===== src/rtl/note_player_pkg.sv =====
// Shared definitions for the note sequencing front end: default widths,
// musical constants and the player state encoding.
package note_player_pkg;

  localparam int DEF_SAMPLE_WIDTH = 16;
  localparam int DEF_DUR_WIDTH    = 6;
  localparam int DEF_NOTE_WIDTH   = 6;

  localparam int REST_NOTE        = 0;
  localparam int BEATS_PER_SECOND = 48;

  typedef enum logic [1:0] {
    IDLE  = 2'd0,
    FETCH = 2'd1,
    WAIT  = 2'd2,
    REST  = 2'd3
  } state_t;

endpackage


===== src/rtl/note_player_if.sv =====
// Sample path between the note player, the upstream wave generator and the
// downstream dynamics block. The note player is the master side.
interface note_player_if
  import note_player_pkg::*;
#(
  parameter int SAMPLE_WIDTH = DEF_SAMPLE_WIDTH,
  parameter int NOTE_WIDTH   = DEF_NOTE_WIDTH,
  parameter int DUR_WIDTH    = DEF_DUR_WIDTH
);
  logic                           src_req;
  logic [NOTE_WIDTH-1:0]          src_note;
  logic signed [SAMPLE_WIDTH-1:0] src_sample;
  logic                           src_valid;
  logic [DUR_WIDTH-1:0]           note_duration;
  logic signed [SAMPLE_WIDTH-1:0] sample_start;
  logic                           new_sample_ready;

  modport master (
    output src_req, src_note, note_duration, sample_start, new_sample_ready,
    input  src_sample, src_valid
  );

  modport slave (
    input  src_req, src_note, note_duration, sample_start, new_sample_ready,
    output src_sample, src_valid
  );
endinterface


===== src/rtl/note_player_duration_counter.sv =====
// Loadable beat down-counter with a registered pulse when it reaches zero,
// either by counting down or by being loaded with zero.
module duration_counter #(
  parameter int WIDTH = 6
) (
  input  logic             clk,
  input  logic             reset,
  input  logic             load,
  input  logic [WIDTH-1:0] load_value,
  input  logic             enable,
  output logic             last_beat,
  output logic             zero_pulse
);
  logic [WIDTH-1:0] count;

  // Combinational look-ahead so the owner can leave its active state on the
  // same edge that the registered zero pulse is raised.
  assign last_beat = enable && !load && (count == WIDTH'(1));

  always_ff @(posedge clk) begin
    if (reset) begin
      count      <= '0;
      zero_pulse <= 1'b0;
    end else if (load) begin
      count      <= load_value;
      zero_pulse <= (load_value == '0);
    end else if (enable && (count != '0)) begin
      count      <= count - 1'b1;
      zero_pulse <= (count == WIDTH'(1));
    end else begin
      zero_pulse <= 1'b0;
    end
  end
endmodule


===== src/rtl/note_player.sv =====
// Latches a note and its duration, fetches samples from the wave generator on
// codec request, presents them to dynamics and signals note expiry in beats.
module note_player
  import note_player_pkg::*;
#(
  parameter int SAMPLE_WIDTH = DEF_SAMPLE_WIDTH,
  parameter int DUR_WIDTH    = DEF_DUR_WIDTH,
  parameter int NOTE_WIDTH   = DEF_NOTE_WIDTH
) (
  input  logic                  clk,
  input  logic                  reset,
  input  logic                  play_enable,
  input  logic                  load_new_note,
  input  logic [NOTE_WIDTH-1:0] note_to_load,
  input  logic [DUR_WIDTH-1:0]  duration_to_load,
  input  logic                  beat,
  input  logic                  generate_next_sample,
  note_player_if.master         bus,
  output logic                  done_with_note,
  output logic                  busy
);
  state_t state;
  logic   req_pending;
  logic   last_beat;
  logic   count_enable;

  assign count_enable = beat && play_enable && (state != IDLE);

  duration_counter #(
    .WIDTH (DUR_WIDTH)
  ) u_duration_counter (
    .clk        (clk),
    .reset      (reset),
    .load       (load_new_note),
    .load_value (duration_to_load),
    .enable     (count_enable),
    .last_beat  (last_beat),
    .zero_pulse (done_with_note)
  );

  always_ff @(posedge clk) begin
    if (reset) begin
      state                <= IDLE;
      busy                 <= 1'b0;
      req_pending          <= 1'b0;
      bus.src_req          <= 1'b0;
      bus.src_note         <= '0;
      bus.note_duration    <= '0;
      bus.sample_start     <= '0;
      bus.new_sample_ready <= 1'b0;
    end else begin
      bus.src_req          <= 1'b0;
      bus.new_sample_ready <= 1'b0;
      if (load_new_note) begin
        bus.src_note      <= note_to_load;
        bus.note_duration <= duration_to_load;
        bus.sample_start  <= '0;
        req_pending       <= 1'b0;
        if (duration_to_load == '0) begin
          state <= IDLE;
          busy  <= 1'b0;
        end else if (note_to_load == NOTE_WIDTH'(REST_NOTE)) begin
          state <= REST;
          busy  <= 1'b1;
        end else begin
          state <= FETCH;
          busy  <= 1'b1;
          // A request that cannot go out now (paused, or one just issued for
          // a back-to-back load) is deferred so strobes never run together.
          if (play_enable && !bus.src_req) begin
            bus.src_req <= 1'b1;
          end else begin
            req_pending <= 1'b1;
          end
        end
      end else if (last_beat) begin
        state            <= IDLE;
        busy             <= 1'b0;
        bus.sample_start <= '0;
      end else if (play_enable) begin
        case (state)
          FETCH: begin
            if (req_pending) begin
              bus.src_req <= 1'b1;
              req_pending <= 1'b0;
            end
            if (bus.src_valid) begin
              bus.sample_start     <= bus.src_sample;
              bus.new_sample_ready <= 1'b1;
              state                <= WAIT;
            end
          end
          WAIT: begin
            if (generate_next_sample) begin
              bus.src_req <= 1'b1;
              state       <= FETCH;
            end
          end
          REST: begin
            if (generate_next_sample) begin
              bus.new_sample_ready <= 1'b1;
            end
          end
          default: ;
        endcase
      end
    end
  end
endmodule

===== src/flat_wrapper.sv =====
// flat-port wrapper written by rule: the top's interface ports become plain ports
module note_player_flat import note_player_pkg::*;
#(
  parameter int SAMPLE_WIDTH = DEF_SAMPLE_WIDTH,
  parameter int DUR_WIDTH    = DEF_DUR_WIDTH,
  parameter int NOTE_WIDTH   = DEF_NOTE_WIDTH
)
  (clk, reset, play_enable, load_new_note, note_to_load, duration_to_load, beat, generate_next_sample, done_with_note, busy, bus_src_req, bus_src_note, bus_note_duration, bus_sample_start, bus_new_sample_ready, bus_src_sample, bus_src_valid);
  note_player_if #(.SAMPLE_WIDTH(SAMPLE_WIDTH), .NOTE_WIDTH(NOTE_WIDTH), .DUR_WIDTH(DUR_WIDTH)) bus_i ();
  input  logic clk;
  input  logic reset;
  input  logic play_enable;
  input  logic load_new_note;
  input  logic [NOTE_WIDTH-1:0] note_to_load;
  input  logic [DUR_WIDTH-1:0] duration_to_load;
  input  logic beat;
  input  logic generate_next_sample;
  output logic done_with_note;
  output logic busy;
  output wire logic [$bits(bus_i.src_req)-1:0] bus_src_req;
  output wire logic [$bits(bus_i.src_note)-1:0] bus_src_note;
  output wire logic [$bits(bus_i.note_duration)-1:0] bus_note_duration;
  output wire logic [$bits(bus_i.sample_start)-1:0] bus_sample_start;
  output wire logic [$bits(bus_i.new_sample_ready)-1:0] bus_new_sample_ready;
  input wire logic [$bits(bus_i.src_sample)-1:0] bus_src_sample;
  input wire logic [$bits(bus_i.src_valid)-1:0] bus_src_valid;
  assign bus_src_req = bus_i.src_req;
  assign bus_src_note = bus_i.src_note;
  assign bus_note_duration = bus_i.note_duration;
  assign bus_sample_start = bus_i.sample_start;
  assign bus_new_sample_ready = bus_i.new_sample_ready;
  assign bus_i.src_sample = bus_src_sample;
  assign bus_i.src_valid = bus_src_valid;
  note_player #(.SAMPLE_WIDTH(SAMPLE_WIDTH), .DUR_WIDTH(DUR_WIDTH), .NOTE_WIDTH(NOTE_WIDTH)) u_core (.clk(clk), .reset(reset), .play_enable(play_enable), .load_new_note(load_new_note), .note_to_load(note_to_load), .duration_to_load(duration_to_load), .beat(beat), .generate_next_sample(generate_next_sample), .bus(bus_i), .done_with_note(done_with_note), .busy(busy));
endmodule

===== config.mk =====
export PLATFORM = asap7
export DESIGN_NAME = note_player_flat
export DESIGN_NICKNAME = d
export VERILOG_FILES = /design/src/rtl/note_player_pkg.sv /design/src/rtl/note_player_if.sv /design/src/rtl/note_player_duration_counter.sv /design/src/rtl/note_player.sv /design/src/flat_wrapper.sv
export SDC_FILE = /design/constraint.sdc
export NUM_CORES = 1
export LEC_CHECK = 0
export BUFFER_PORTS_ARGS = -buffer_cell BUFx4_ASAP7_75t_R
export CORE_UTILIZATION = 52
export CORNER = TC
export DETAILED_ROUTE_END_ITERATION = 6
export GPL_ROUTABILITY_DRIVEN = 0
export MAX_ROUTING_LAYER = M5
export PLACE_DENSITY = 0.89
export SYNTH_ARGS = -nofsm -noshare
export SYNTH_HDL_FRONTEND = slang
export SYNTH_SLANG_ARGS = --single-unit

===== constraint.sdc =====
# times in ps, capacitances in fF
create_clock -name clk -period 310 [get_ports clk]
set_input_delay 31 -clock clk [delete_from_list [all_inputs] [get_ports clk]]
set_output_delay 31 -clock clk [all_outputs]
set_load 10 [all_outputs]

# After elaboration in Yosys (flattened, before gate mapping)
# Index checks and enable logic that the tools add are counted.
[totals] input_bits=35 ff_bits=41 elab_cells=75 out_inout_bits=32
[op_classes] reduce_logical=23 n_bitwise=1 n_eq_ne=7 n_addsub=1 muxes=33
[ops] cell="$mux 1" n=21
[ops] cell="$mux 2" n=7
[ops] cell="$logic_not 6->1" n=2
[ops] cell="$mux 6" n=2
[ops] cell="$reduce_bool 2->1" n=5
[ops] cell="$ne 4x3->1 const B" n=2
[ops] cell="$eq 6x1->1 const B" n=1
[ops] cell="$logic_and 1x1->1" n=6
[ops] cell="$reduce_and 3->1" n=2
[ops] cell="$reduce_bool 6->1" n=1
[ops] cell="$sub 6x1->6 const B" n=1
[ops] cell="$eq 2x2->1 const B" n=2
[ops] cell="$pmux 1 s2" n=2
[ops] cell="$pmux 2 s2" n=1
[ops] cell="$reduce_and 4->1" n=1
[ops] cell="$reduce_bool 4->1" n=1
[ops] cell="$reduce_or 4->1" n=1
[ops] cell="$reduce_bool 3->1" n=1
[ops] cell="$reduce_or 3->1" n=1
[ops] cell="$eq 2x1->1 const B" n=1
[ops] cell="$logic_not 1->1" n=2
[ops] cell="$ne 2x2->1 const B" n=1
[ops] cell="$not 1->1" n=1

# Longest topological paths before layout
# Gate-level depths: netlist (run 1).
[logic_depth] depth_word=6 depth_mapped=6 depth_no_buf=5

# Hierarchy
# A second synthesis (run 1) with hierarchy kept.
[hier_totals] hier_cells=232 hier_area_um2=29.160
[by_module_without_submodules] mod="note_player" instances=1 cells_each=179 seq_area_each_um2=9.914 area_per_inst_um2=22.380
[by_module_without_submodules] mod="duration_counter" instances=1 cells_each=53 seq_area_each_um2=2.041 area_per_inst_um2=6.780

# Least setup slack after synthesis (run 1)
# Ideal clock, no wire load.
[synth_path] kind="reg-to-reg" start="register u_core.u_duration_counter.count[1]" end="register u_core.bus.sample_start[10] (netlist name)" n_path_buf=1 t_required_ps=303.2 slack_ps=54.6 arrival_ps=248.6 period_less_slack_ps=255.4 stages_incl_launch_ff=6 setup_time_ps=6.8 path_cell_list="DFFHQNx1 AND4x1 AND4x2 AOI211x1 BUFx3 OA211x2"
[synth_between] elab_chain_len=3
[synth_rtl] element="start: declaration" line="note_player_duration_counter.sv:14" text="logic [WIDTH-1:0] count;"
[synth_rtl] element="start signal: assignment" line="note_player_duration_counter.sv:25" text="count <= load_value;"
[synth_rtl] element="start signal: assignment" line="note_player_duration_counter.sv:28" text="count <= count - 1'b1;"
[synth_rtl] element="$eq 6x1->1" line="note_player_duration_counter.sv:18" text="assign last_beat = enable && !load && (count == WIDTH'(1));"
[synth_rtl] element="$logic_and 1x1->1" line="note_player_duration_counter.sv:18"
[synth_rtl] element="$reduce_or 3->1 (no line)"
# No other way between the ends.
# A chain may end at the register's enable or synchronous reset.

# Worst setup path after layout (run 1)
[layout_path] start="register u_core.u_duration_counter.count[1]" end="register u_core.bus.sample_start[14] (netlist name)"
[layout_between] elab_chain_len=3
[layout_rtl] element="$eq 6x1->1" line="note_player_duration_counter.sv:18"
[layout_rtl] element="$logic_and 1x1->1" line="note_player_duration_counter.sv:18"
[layout_rtl] element="$reduce_or 3->1 (no line)"
# No other way between the ends.

==> results of run 1 <==
layer usage:
layer,track usage [%],vias up
M7,-,-
M6,-,0
M5,2.89,0
M4,2.77,41
M3,14.3,143
M2,18.3,1070
M1,-,879
how the worst max path moves through the flow:
stage	cells past startpoint	endpoint	start	slack (ps)
floorplan	5	u_core.bus.sample_start[10]$_SDFFE_PP0P_	u_core.u_duration_counter.count[1]$_SDFFE_PP0P_	55
global placement	5	u_core.bus.sample_start[14]$_SDFFE_PP0P_	u_core.u_duration_counter.count[1]$_SDFFE_PP0P_	47
detailed placement	5	u_core.bus.sample_start[14]$_SDFFE_PP0P_	u_core.u_duration_counter.count[1]$_SDFFE_PP0P_	42
CTS	5	u_core.bus.sample_start[14]$_SDFFE_PP0P_	u_core.u_duration_counter.count[1]$_SDFFE_PP0P_	35
global route	5	u_core.bus.sample_start[8]$_SDFFE_PP0P_	u_core.u_duration_counter.count[1]$_SDFFE_PP0P_	27
finish	5	u_core.bus.sample_start[14]$_SDFFE_PP0P_	u_core.u_duration_counter.count[1]$_SDFFE_PP0P_	34
final cells by class:
type / count / area, sq um
repair buffers: 71 / 7.16
multi-input cells: 126 / 13.0
fillers: 260 / 14.6
clock buffers: 8 / 0.802
inverters: 41 / 1.79
flip-flops and latches: 41 / 12.0
well taps: 52 / 1.52
flip-flops by register name, indices dropped and copies added (netlist names):
register and count:
u_core.bus.note_duration 6, u_core.bus.src_req 1, u_core.busy 1, u_core.bus.src_note 6, u_core.bus.new_sample_ready 1, u_core.bus.sample_start 16, u_core.u_duration_counter.zero_pulse 1, u_core.req_pending 1
u_core.state 2, u_core.u_duration_counter.count 6
what timing repair did:
item,4_1_cts,5_1_grt
endpoints found under the setup margin,0,0
setup buffers,0,0
hold buffers,1,0
endpoints found under the hold margin,1,0
layout by cell type, fill, tap and decap left out, types with 3 or more instances in the layout:
cell type	count
AND2x2	4
INVx1	41
BUFx2	6
BUFx3	4
AND4x1	3
DFFHQNx1	41
AND3x1	4
NOR2x1	9
OA211x2	26
OR3x1	4
NAND2x1	16
AOI21x1	4
OA21x2	9
BUFx4	66
AO21x1	24
OAI21x1	6
AO32x1	3
Yosys cell counts (all sizes together) (3+ instances only):
library cell   n
AND2           4
AND3           4
AND4           5
AO21          24
AO32           3
AOI21          4
BUF           13
DFFHQN        41
INV           41
NAND2         16
NOR2           9
OA21           9
OA211         26
OAI21          6
OR3            4
power groups by stage:
stage,logic [uW],clock network (uW),registers (uW)
after floorplan,64.3,0,177
after global placement,86.7,0,178
after detailed placement,87.2,0,178
after CTS,87.7,92.4,171
after global routing,90.7,96.1,172
final,87.5,91.8,171
critical path, delay by kind of cell (launching register included):
kind            cells  cell delay (ps)
simple gates        2               79
flops               1               74
compound gates      2               80
buf+inv             1               40
metrics by stage:
step / std cells / hold slack, ps
after floorplan: 221 / 32.9
after global placement: 330 / 52.3
after detailed placement: 330 / 52.7
after CTS: 339 / 2.52
after global routing: 339 / 1.06
final: 339 / 3.63
cell families (layout without fill, tap and decap cells):
group | count (synthesis) | after routing
flops | 41 | 41
xor+xnor | 1 | 1
simple gates | 47 | 47
compound gates | 78 | 78
buf+inv | 54 | 120
==> results.json, run 1 <==
{
  "outcome": "complete, no violations",
  "clk_pin_slew_ps": 38,
  "p_clk_share_pct": 26.2,
  "dpl-instance-area_sq_um": 35.3,
  "die_y_um": 9.30,
  "r2r-start": "u_core.u_duration_counter.count[1]$_SDFFE_PP0P_",
  "cp-start-kind": "flip-flop",
  "ios": 67,
  "grt_pass1_wl_um": 890,
  "drtIter0Drc": 38,
  "hold_depth": 2,
  "worstPathRequired_ps": 362,
  "htree_levels": 2,
  "switchingPower_uw": 104,
  "grt-ovfl-total": 0,
  "path_cells": "AND4x1, AND4x2, AOI211x1, BUFx3, OA211x2",
  "netlist-cell-type-count": 25,
  "layout-drive-gt1-share_pct": 43.9,
  "min_to": "u_core.u_duration_counter.zero_pulse$_SDFF_PP0_",
  "io_buffers": 66,
  "pre_cts_ws_ps": 41.6,
  "drcViolationCount": 0,
  "synth_compound_area_share_pct": 30.6,
  "rr_worst_depth": 5,
  "yosys.area_share.simple_pct": 15.6,
  "detailed_place_hpwl_um": 417,
  "critPathKind": "flip-flop to flip-flop",
  "totalPowerFinal_uw": 351,
  "cp_slowest_cell": "DFFHQNx1",
  "ys_seq_area_share_pct": 43.2,
  "drtAntennaViolNets": 0,
  "clkLatencyLatePin_ps": 54,
  "reg2reg_slack_ps": 34,
  "grt_setup_unrepaired": "false",
  "worst_slew_pin_slew_ps": 118,
  "routedLengthm2_um": 224,
  "crit_arrival_ps": 328,
  "p_int_uw": 247,
  "synthesis.nets": 256,
  "grt_use_total_pct": 10.2,
  "diodes": 0,
  "tns_ps": 0,
  "clockBufferDepth": 2,
  "r2r_end": "u_core.bus.sample_start[14]$_SDFFE_PP0P_",
  "topRoutingLayerUsed": "M5",
  "stdcell_area_sq_um": 36.2,
  "ys_ff_latch": 41,
  "drt_wl_total_um": 539,
  "start_util_pct": 54.5,
  "post-route-period-util_pct": 89.0,
  "syn_area_sq_um": 27.7,
  "final_core_util_pct": 71.2,
  "relSlewSlack_pct": 63.1,
  "pwr-share-seq_pct": 48.9,
  "synth-main-ff-cell": "DFFHQNx1",
  "ctsResizeCount": 0,
  "synth_top_cell_by_area": "DFFHQNx1",
  "synth_fa_ha_area_share_pct": 0,
  "nets": 321,
  "async_flop_share_pct": 0,
  "min_from": "reset",
  "synth_comb_area_leader": "compound AO/OA/AOI/OAI gates",
  "layout_min_cycle_time_ps": 276,
  "hold_viol": 0,
  "cts_tree": "done",
  "fmax_ghz": 3.62,
  "core_area_sq_um": 50.8,
  "num_vias": 2133,
  "skew_ps": 4.85,
  "critPathCaptureType": "flip-flop",
  "area_growth_syn_to_layout_pct": 30.7,
  "fp-row-count": 26,
  "synth_xor_area_share_pct": 0.579,
  "cp_max_fo": 12,
  "wl_m4_um": 47,
  "power_density_nw_per_um2": 9690,
  "cellLeakagePower_uw": 0.0341,
  "cts_made_buffers": 5,
  "dieArea_sq_um": 86.4,
  "yosys_warnings": 1,
  "avgSynthCellArea_sq_um": 0.125,
  "cap_violations": 0,
  "grt_pass1_vias": 2021,
  "pwr-share-comb_pct": 25.0,
  "fp.dieW_um": 9.30,
  "routedWlPerCell_um": 1.59,
  "yosysTopAreaCellShare_pct": 43.2,
  "hold_path_class": "input port to flip-flop",
  "fin_ws_ps": 34.0,
  "syn_inst": 221,
  "power_switching_share_pct": 29.5,
  "slowest_delay_ps": 74,
  "setup_violations": 0,
  "worst_ir_drop_vdd_mv": 2.42,
  "root_buffer": "BUFx2",
  "slew_violations": 0,
  "grt_max_degree": 20,
  "wl_m3_um": 240,
  "cts.sinks": 41,
  "firstDrtPassIters": 4,
  "vias_per_cell": 6.29,
  "synthTopCellsByArea": "DFFHQNx1, OA211x2, AO21x1"
}
Power figures use the tool's default switching activity.
==> inputs of run 2 (changes only) <==
--- a/config.mk
+++ b/config.mk
@@ -5,13 +5,16 @@
 export SDC_FILE = /design/constraint.sdc
 export NUM_CORES = 1
 export LEC_CHECK = 0
+export ABC_AREA = 1
 export BUFFER_PORTS_ARGS = -buffer_cell BUFx4_ASAP7_75t_R
-export CORE_UTILIZATION = 52
+export CORE_MARGIN = 1.2
+export CORE_UTILIZATION = 54
 export CORNER = TC
 export DETAILED_ROUTE_END_ITERATION = 6
 export GPL_ROUTABILITY_DRIVEN = 0
+export HOLD_SLACK_MARGIN = 10.0
 export MAX_ROUTING_LAYER = M5
-export PLACE_DENSITY = 0.89
+export PLACE_DENSITY = 0.9
 export SYNTH_ARGS = -nofsm -noshare
 export SYNTH_HDL_FRONTEND = slang
 export SYNTH_SLANG_ARGS = --single-unit
==> results.json, run 2 <==
{
  "outcome": "complete, no violations",
  "drtIter0Drc": 35,
  "start_util_pct": 56.1,
  "final_common_cell": "BUFx4",
  "worstPathRequired_ps": 355,
  "setup_violations": 0,
  "yosysTopAreaCellShare_pct": 36.5,
  "syn_area_sq_um": 32.8,
  "syn_inst": 276,
  "vias_per_cell": 6.32,
  "pwr-share-seq_pct": 42.2,
  "switchingPower_uw": 119,
  "fillers": 300,
  "hold_path_class": "input port to flip-flop",
  "crit_arrival_ps": 305,
  "drtAntennaViolNets": 0,
  "worst_ir_drop_vdd_mv": 3.32,
  "slew_violations": 0,
  "layout-drive-gt1-share_pct": 40.6,
  "dpl-instance-area_sq_um": 40.1,
  "power_switching_share_pct": 29.6,
  "cts.sinks": 41,
  "num_vias": 2546,
  "nets": 381,
  "fp-row-count": 28,
  "ctsResizeCount": 0,
  "pwr-share-comb_pct": 25.8,
  "firstDrtPassIters": 4,
  "area_growth_syn_to_layout_pct": 28.3,
  "cellLeakagePower_uw": 0.0395,
  "dieArea_sq_um": 104,
  "grt_setup_unrepaired": "false",
  "wl_m4_um": 74,
  "grt_use_total_pct": 10.3,
  "diodes": 0,
  "critPathKind": "flip-flop to flip-flop",
  "grt_pass1_wl_um": 1050,
  "grt-ovfl-total": 0,
  "synth_top_cell_by_area": "DFFHQNx1",
  "cp-endpoint": "u_core.state[0]$_SDFFE_PP0P_",
  "grt_max_degree": 26,
  "synth_common_cells": "INVx1, DFFHQNx1, OA21x2",
  "post-route-period-util_pct": 83.8,
  "reg2reg_slack_ps": 50,
  "root_buffer": "BUFx2",
  "clkLatencyLatePin_ps": 55,
  "grt_pass1_vias": 2388,
  "async_flop_share_pct": 0,
  "drt_wl_total_um": 649,
  "worst_slew_pin_slew_ps": 155,
  "htree_levels": 2,
  "layout_min_cycle_time_ps": 260,
  "fp.dieW_um": 10.2,
  "netlist-cell-type-count": 29,
  "power_density_nw_per_um2": 9600,
  "relSlewSlack_pct": 51.4,
  "wl_m3_um": 300,
  "yosysMostFrequentCell": "INVx1",
  "seqCellArea_sq_um": 12.0,
  "cts_made_buffers": 5,
  "r2r_end": "u_core.state[0]$_SDFFE_PP0P_",
  "hold_viol": 0,
  "p_int_uw": 284,
  "fmax_ghz": 3.85,
  "detailed_place_hpwl_um": 483,
  "synthesis.nets": 311,
  "yosys_warnings": 1,
  "routedWlPerCell_um": 1.61,
  "tns_ps": 0,
  "skew_ps": 4.90,
  "ys_ff_latch": 41,
  "routedLengthm2_um": 244,
  "ios": 67,
  "multi_input_area_sq_um": 17.2,
  "die_y_um": 10.2,
  "layout_common_cells": "BUFx4, INVx1, DFFHQNx1, OA21x2, AO21x1",
  "clockBufferDepth": 2,
  "cts_tree": "done",
  "clk_pin_slew_ps": 39,
  "largest_register": "u_core.bus.sample_start",
  "cap_violations": 0,
  "stdcell_area_sq_um": 42.0,
  "r2r-start": "u_core.u_duration_counter.count[1]$_SDFFE_PP0P_",
  "core_area_sq_um": 58.4,
  "startpoint": "u_core.u_duration_counter.count[1]$_SDFFE_PP0P_",
  "totalPowerFinal_uw": 404,
  "synthTopCellsByArea": "DFFHQNx1, OA21x2, AO21x1",
  "synth-main-ff-cell": "DFFHQNx1",
  "p_clk_share_pct": 32.0,
  "critPathCaptureType": "flip-flop",
  "avgSynthCellArea_sq_um": 0.119,
  "largest_reg_flops": 16,
  "cp_max_fo": 6,
  "ys_seq_area_share_pct": 36.5,
  "rr_worst_depth": 8,
  "cp-start-kind": "flip-flop",
  "drcViolationCount": 0,
  "io_buffers": 66
}
-- run 2: cell count changes after synthesis, sizes merged, moves of 2 or more --
cell and delta:
AOI21 +2, OA22 -2, AND4 +11, OA211 -23, OR2 -2, AND2 +7
INV +9, AO32 -3, AO22 +2, AND3 +18, NOR2 +14, NAND3 +6
OA21 +16, BUF +3
-- run 2: power by group through the flow --
| stage | registers, uW | clock network, uW | logic (uW) |
|---|---|---|---|
| final | 170 | 129 | 104 |
| after global routing | 171 | 134 | 109 |
| after CTS | 171 | 130 | 104 |
| after detailed placement | 177 | 0 | 102 |
| after global placement | 177 | 0 | 101 |
| after floorplan | 176 | 0 | 80.5 |
-- run 2: cells by family after synthesis --
group,synth area share (%)
flops,36.5
compound gates,21.1
xor+xnor,0.490
simple gates,30.9
buf+inv,11.0
-- run 2: worst min path at each step --
stage,startpoint,endpoint,slack [ps],cells after the start
detailed placement,reset,u_core.u_duration_counter.count[0]$_SDFFE_PP0P_,58,2
finish,note_to_load[5],u_core.bus.src_note[5]$_SDFFE_PP0P_,16,3
global placement,reset,u_core.u_duration_counter.count[0]$_SDFFE_PP0P_,58,2
floorplan,note_to_load[1],u_core.bus.src_note[1]$_SDFFE_PP0P_,42,1
CTS,generate_next_sample,u_core.bus.new_sample_ready$_SDFF_PP0_,12,3
global route,note_to_load[5],u_core.bus.src_note[5]$_SDFFE_PP0P_,14,3
-- run 2: final cells by class --
type	instances	share of cell area, %
clock buffers	8	2.88
inverters	50	5.48
multi-input cells	169	40.9
flip-flops and latches	41	28.4
well taps	56	3.88
repair buffers	79	18.4
-- run 2: worst max-delay path: stages (launching register included) --
cell	delay [ps]
DFFHQNx1	86
INVx1	22
NOR2x1	16
NAND3x1	24
OAI21x1	22
NOR2x1	18
NOR2x1	19
AO21x1	29
NOR2x2	11
-- run 2: per-layer routing --
metal / part of all wire (%) / global-route usage (%)
M6: 0 / -
M2: 38 / 16.9
M4: 11 / 3.17
M3: 46 / 15.5
M5: 4.5 / 2.91
M7: 0 / -
-- run 2: timing repair --
action,4_1_cts,5_1_grt
hold endpoints to repair,11,1
setup buffers,0,0
hold buffers,9,1
-- run 2: stage by stage --
stage	hold WS, ps	instances	utilization [%]	setup WS, ps
6_report	15.9	403	72.0	50.3
5_1_grt	13.7	403	72.0	40.2
4_1_cts	12.1	402	71.9	51.4
3_5_place_dp	58.0	385	68.7	57.2
3_3_place_gp	57.8	385	68.7	63.0
2_1_floorplan	41.7	276	-	68.4
==> inputs of run 3 (changes only) <==
--- a/config.mk
+++ b/config.mk
@@ -5,16 +5,16 @@
 export SDC_FILE = /design/constraint.sdc
 export NUM_CORES = 1
 export LEC_CHECK = 0
-export ABC_AREA = 1
+export ABC_AREA = 0
 export BUFFER_PORTS_ARGS = -buffer_cell BUFx4_ASAP7_75t_R
 export CORE_MARGIN = 1.2
-export CORE_UTILIZATION = 54
+export CORE_UTILIZATION = 52
 export CORNER = TC
 export DETAILED_ROUTE_END_ITERATION = 6
 export GPL_ROUTABILITY_DRIVEN = 0
 export HOLD_SLACK_MARGIN = 10.0
 export MAX_ROUTING_LAYER = M5
-export PLACE_DENSITY = 0.9
+export PLACE_DENSITY = 0.89
 export SYNTH_ARGS = -nofsm -noshare
 export SYNTH_HDL_FRONTEND = slang
 export SYNTH_SLANG_ARGS = --single-unit
==> constraint.sdc (replaced) <==
# times in ps, capacitances in fF
create_clock -name clk -period 246 [get_ports clk]
set_input_delay 24.6 -clock clk [delete_from_list [all_inputs] [get_ports clk]]
set_output_delay 24.6 -clock clk [all_outputs]
set_load 10 [all_outputs]
==> results.json, run 3 (synthesized netlist as in run 1, its figures left out) <==
{
  "outcome": "complete, no violations",
  "fp.dieW_um": 9.70,
  "nets": 359,
  "pwr-share-seq_pct": 46.2,
  "ios": 67,
  "root_buffer": "BUFx2",
  "cellLeakagePower_uw": 0.0381,
  "vias_per_cell": 6.23,
  "slew_violations": 0,
  "grt-ovfl-total": 0,
  "topRoutingLayerUsed": "M5",
  "drcViolationCount": 0,
  "wl_m3_um": 285,
  "core_area_sq_um": 50.8,
  "cp_slowest_cell": "DFFHQNx1",
  "cts.sinks": 41,
  "drtAntennaViolNets": 0,
  "htree_levels": 2,
  "relSlewSlack_pct": 70.0,
  "io_buffers": 66,
  "final_common_cell": "BUFx4",
  "cp-start-kind": "flip-flop",
  "critPathKind": "flip-flop to flip-flop",
  "slowest_delay_ps": 68,
  "critPathCaptureType": "flip-flop",
  "cts_tree": "done",
  "routedLengthm2_um": 222,
  "wl_m4_um": 67,
  "drt_wl_total_um": 604,
  "pwr-share-comb_pct": 27.6,
  "p_int_uw": 329,
  "clkLatencyLatePin_ps": 54,
  "detailed_place_hpwl_um": 435,
  "start_util_pct": 54.5,
  "worstPathRequired_ps": 302,
  "worst_ir_drop_vdd_mv": 3.72,
  "p_clk_share_pct": 26.2,
  "power_density_nw_per_um2": 11800,
  "fmax_ghz": 4.16,
  "largest_reg_flops": 16,
  "firstDrtPassIters": 4,
  "layout_common_cells": "BUFx4, DFFHQNx1, INVx1, BUFx2, OA211x2",
  "instances_no_fill": 377,
  "die_y_um": 9.70,
  "pre_cts_ws_ps": 0.00808,
  "area_growth_syn_to_layout_pct": 42.1,
  "worst_slew_pin_slew_ps": 96.2,
  "post-route-period-util_pct": 97.7,
  "switchingPower_uw": 134,
  "setup_violations": 0,
  "grt_pass1_vias": 2244,
  "dp.cells": 336,
  "grt_max_degree": 20,
  "fin_ws_ps": 5.61,
  "skew_ps": 5.79,
  "grt_use_total_pct": 10.3,
  "grt_setup_unrepaired": "true",
  "crit_arrival_ps": 296,
  "routedWlPerCell_um": 1.60,
  "drtIter0Drc": 92,
  "num_vias": 2350,
  "layout_min_cycle_time_ps": 240,
  "path_cells": "AND4x1, AND4x2, AOI211x1, BUFx6f, AO22x2, OA21x2",
  "hold_viol": 0,
  "dieArea_sq_um": 94.0,
  "power_switching_share_pct": 28.9,
  "cap_violations": 0,
  "cp_max_fo": 18,
  "grt_pass1_wl_um": 1000,
  "largest_register": "u_core.bus.sample_start",
  "fp-row-count": 26,
  "diodes": 0,
  "cts_made_buffers": 5,
  "hold_path_class": "input port to flip-flop",
  "clk_pin_slew_ps": 35,
  "layout-drive-gt1-share_pct": 51.4,
  "clockBufferDepth": 2
}
[run 3: cell types whose count changed in the layout (fill, tap and decap cells not counted), sizes merged, moves of 7 or more]
cell / previous run / this run
AND2: 11 / 4
NOR2: 23 / 9
OA211: 3 / 26
INV: 50 / 41
BUF: 87 / 117
AND3: 22 / 4
AND4: 16 / 5
OA21: 25 / 9
[run 3: worst max-delay path: cells and delay by family (launching register included)]
kind	cells	cell delay [ps]
flops	1	68
simple gates	2	74
buf+inv	1	29
compound gates	3	68
[run 3: layout make-up]
type | count | area (sq um)
inverters | 41 | 1.81
flip-flops and latches | 41 | 12.0
multi-input cells | 126 | 13.0
repair buffers | 109 | 10.2
clock buffers | 8 | 0.846
well taps | 52 | 1.52
fillers | 236 | 11.5
[run 3: worst paths after layout]
kind	end	slack, ps	start	cells after the start
worst max-delay path	u_core.state[0]$_SDFFE_PP0P_	6	u_core.u_duration_counter.count[4]$_SDFFE_PP0P_	6
worst max register to register	u_core.state[0]$_SDFFE_PP0P_	6	u_core.u_duration_counter.count[4]$_SDFFE_PP0P_	6
worst min register to register	u_core.bus.note_duration[0]$_SDFFE_PP0P_	52	u_core.bus.note_duration[0]$_SDFFE_PP0P_	1
worst min-delay path	u_core.u_duration_counter.count[5]$_SDFFE_PP0P_	14	duration_to_load[5]	4
[run 3: metrics by stage]
step	total power, uW	utilization (%)	hold WS (ps)	area (sq um)	setup TNS [ps]
final	463	77.4	13.5	39.3	0
after detailed placement	338	70.7	52.6	35.9	0
after CTS	459	76.2	10.2	38.7	0
after floorplan	304	-	26.5	27.7	-32.9
after global placement	338	70.7	52.2	35.9	0
after global routing	475	77.4	10.9	39.3	-3.71
[run 3: power by group through the flow]
| stage | combinational, uW | sequential [uW] | clock [uW] |
|---|---|---|---|
| 2_1_floorplan | 81.1 | 223 | 0 |
| 3_3_place_gp | 115 | 223 | 0 |
| 3_5_place_dp | 115 | 223 | 0 |
| 4_1_cts | 123 | 214 | 122 |
| 5_1_grt | 133 | 215 | 127 |
| 6_report | 128 | 214 | 121 |
[run 3: what timing repair did]
item / CTS / global route
pin swaps: 0 / 3
gates resized for setup: 0 / 4
endpoints found under the setup margin: 2 / 19
hold buffers: 26 / 1
setup buffers: 1 / 5
hold endpoints to repair: 35 / 2
[run 3: layer usage]
metal | vias to the layer above | global-route usage, %
M4 | 40 | 3.52
M2 | 1198 | 16.3
M7 | - | -
M5 | 0 | 3.04
M3 | 157 | 15.7
M1 | 955 | -
M6 | 0 | -
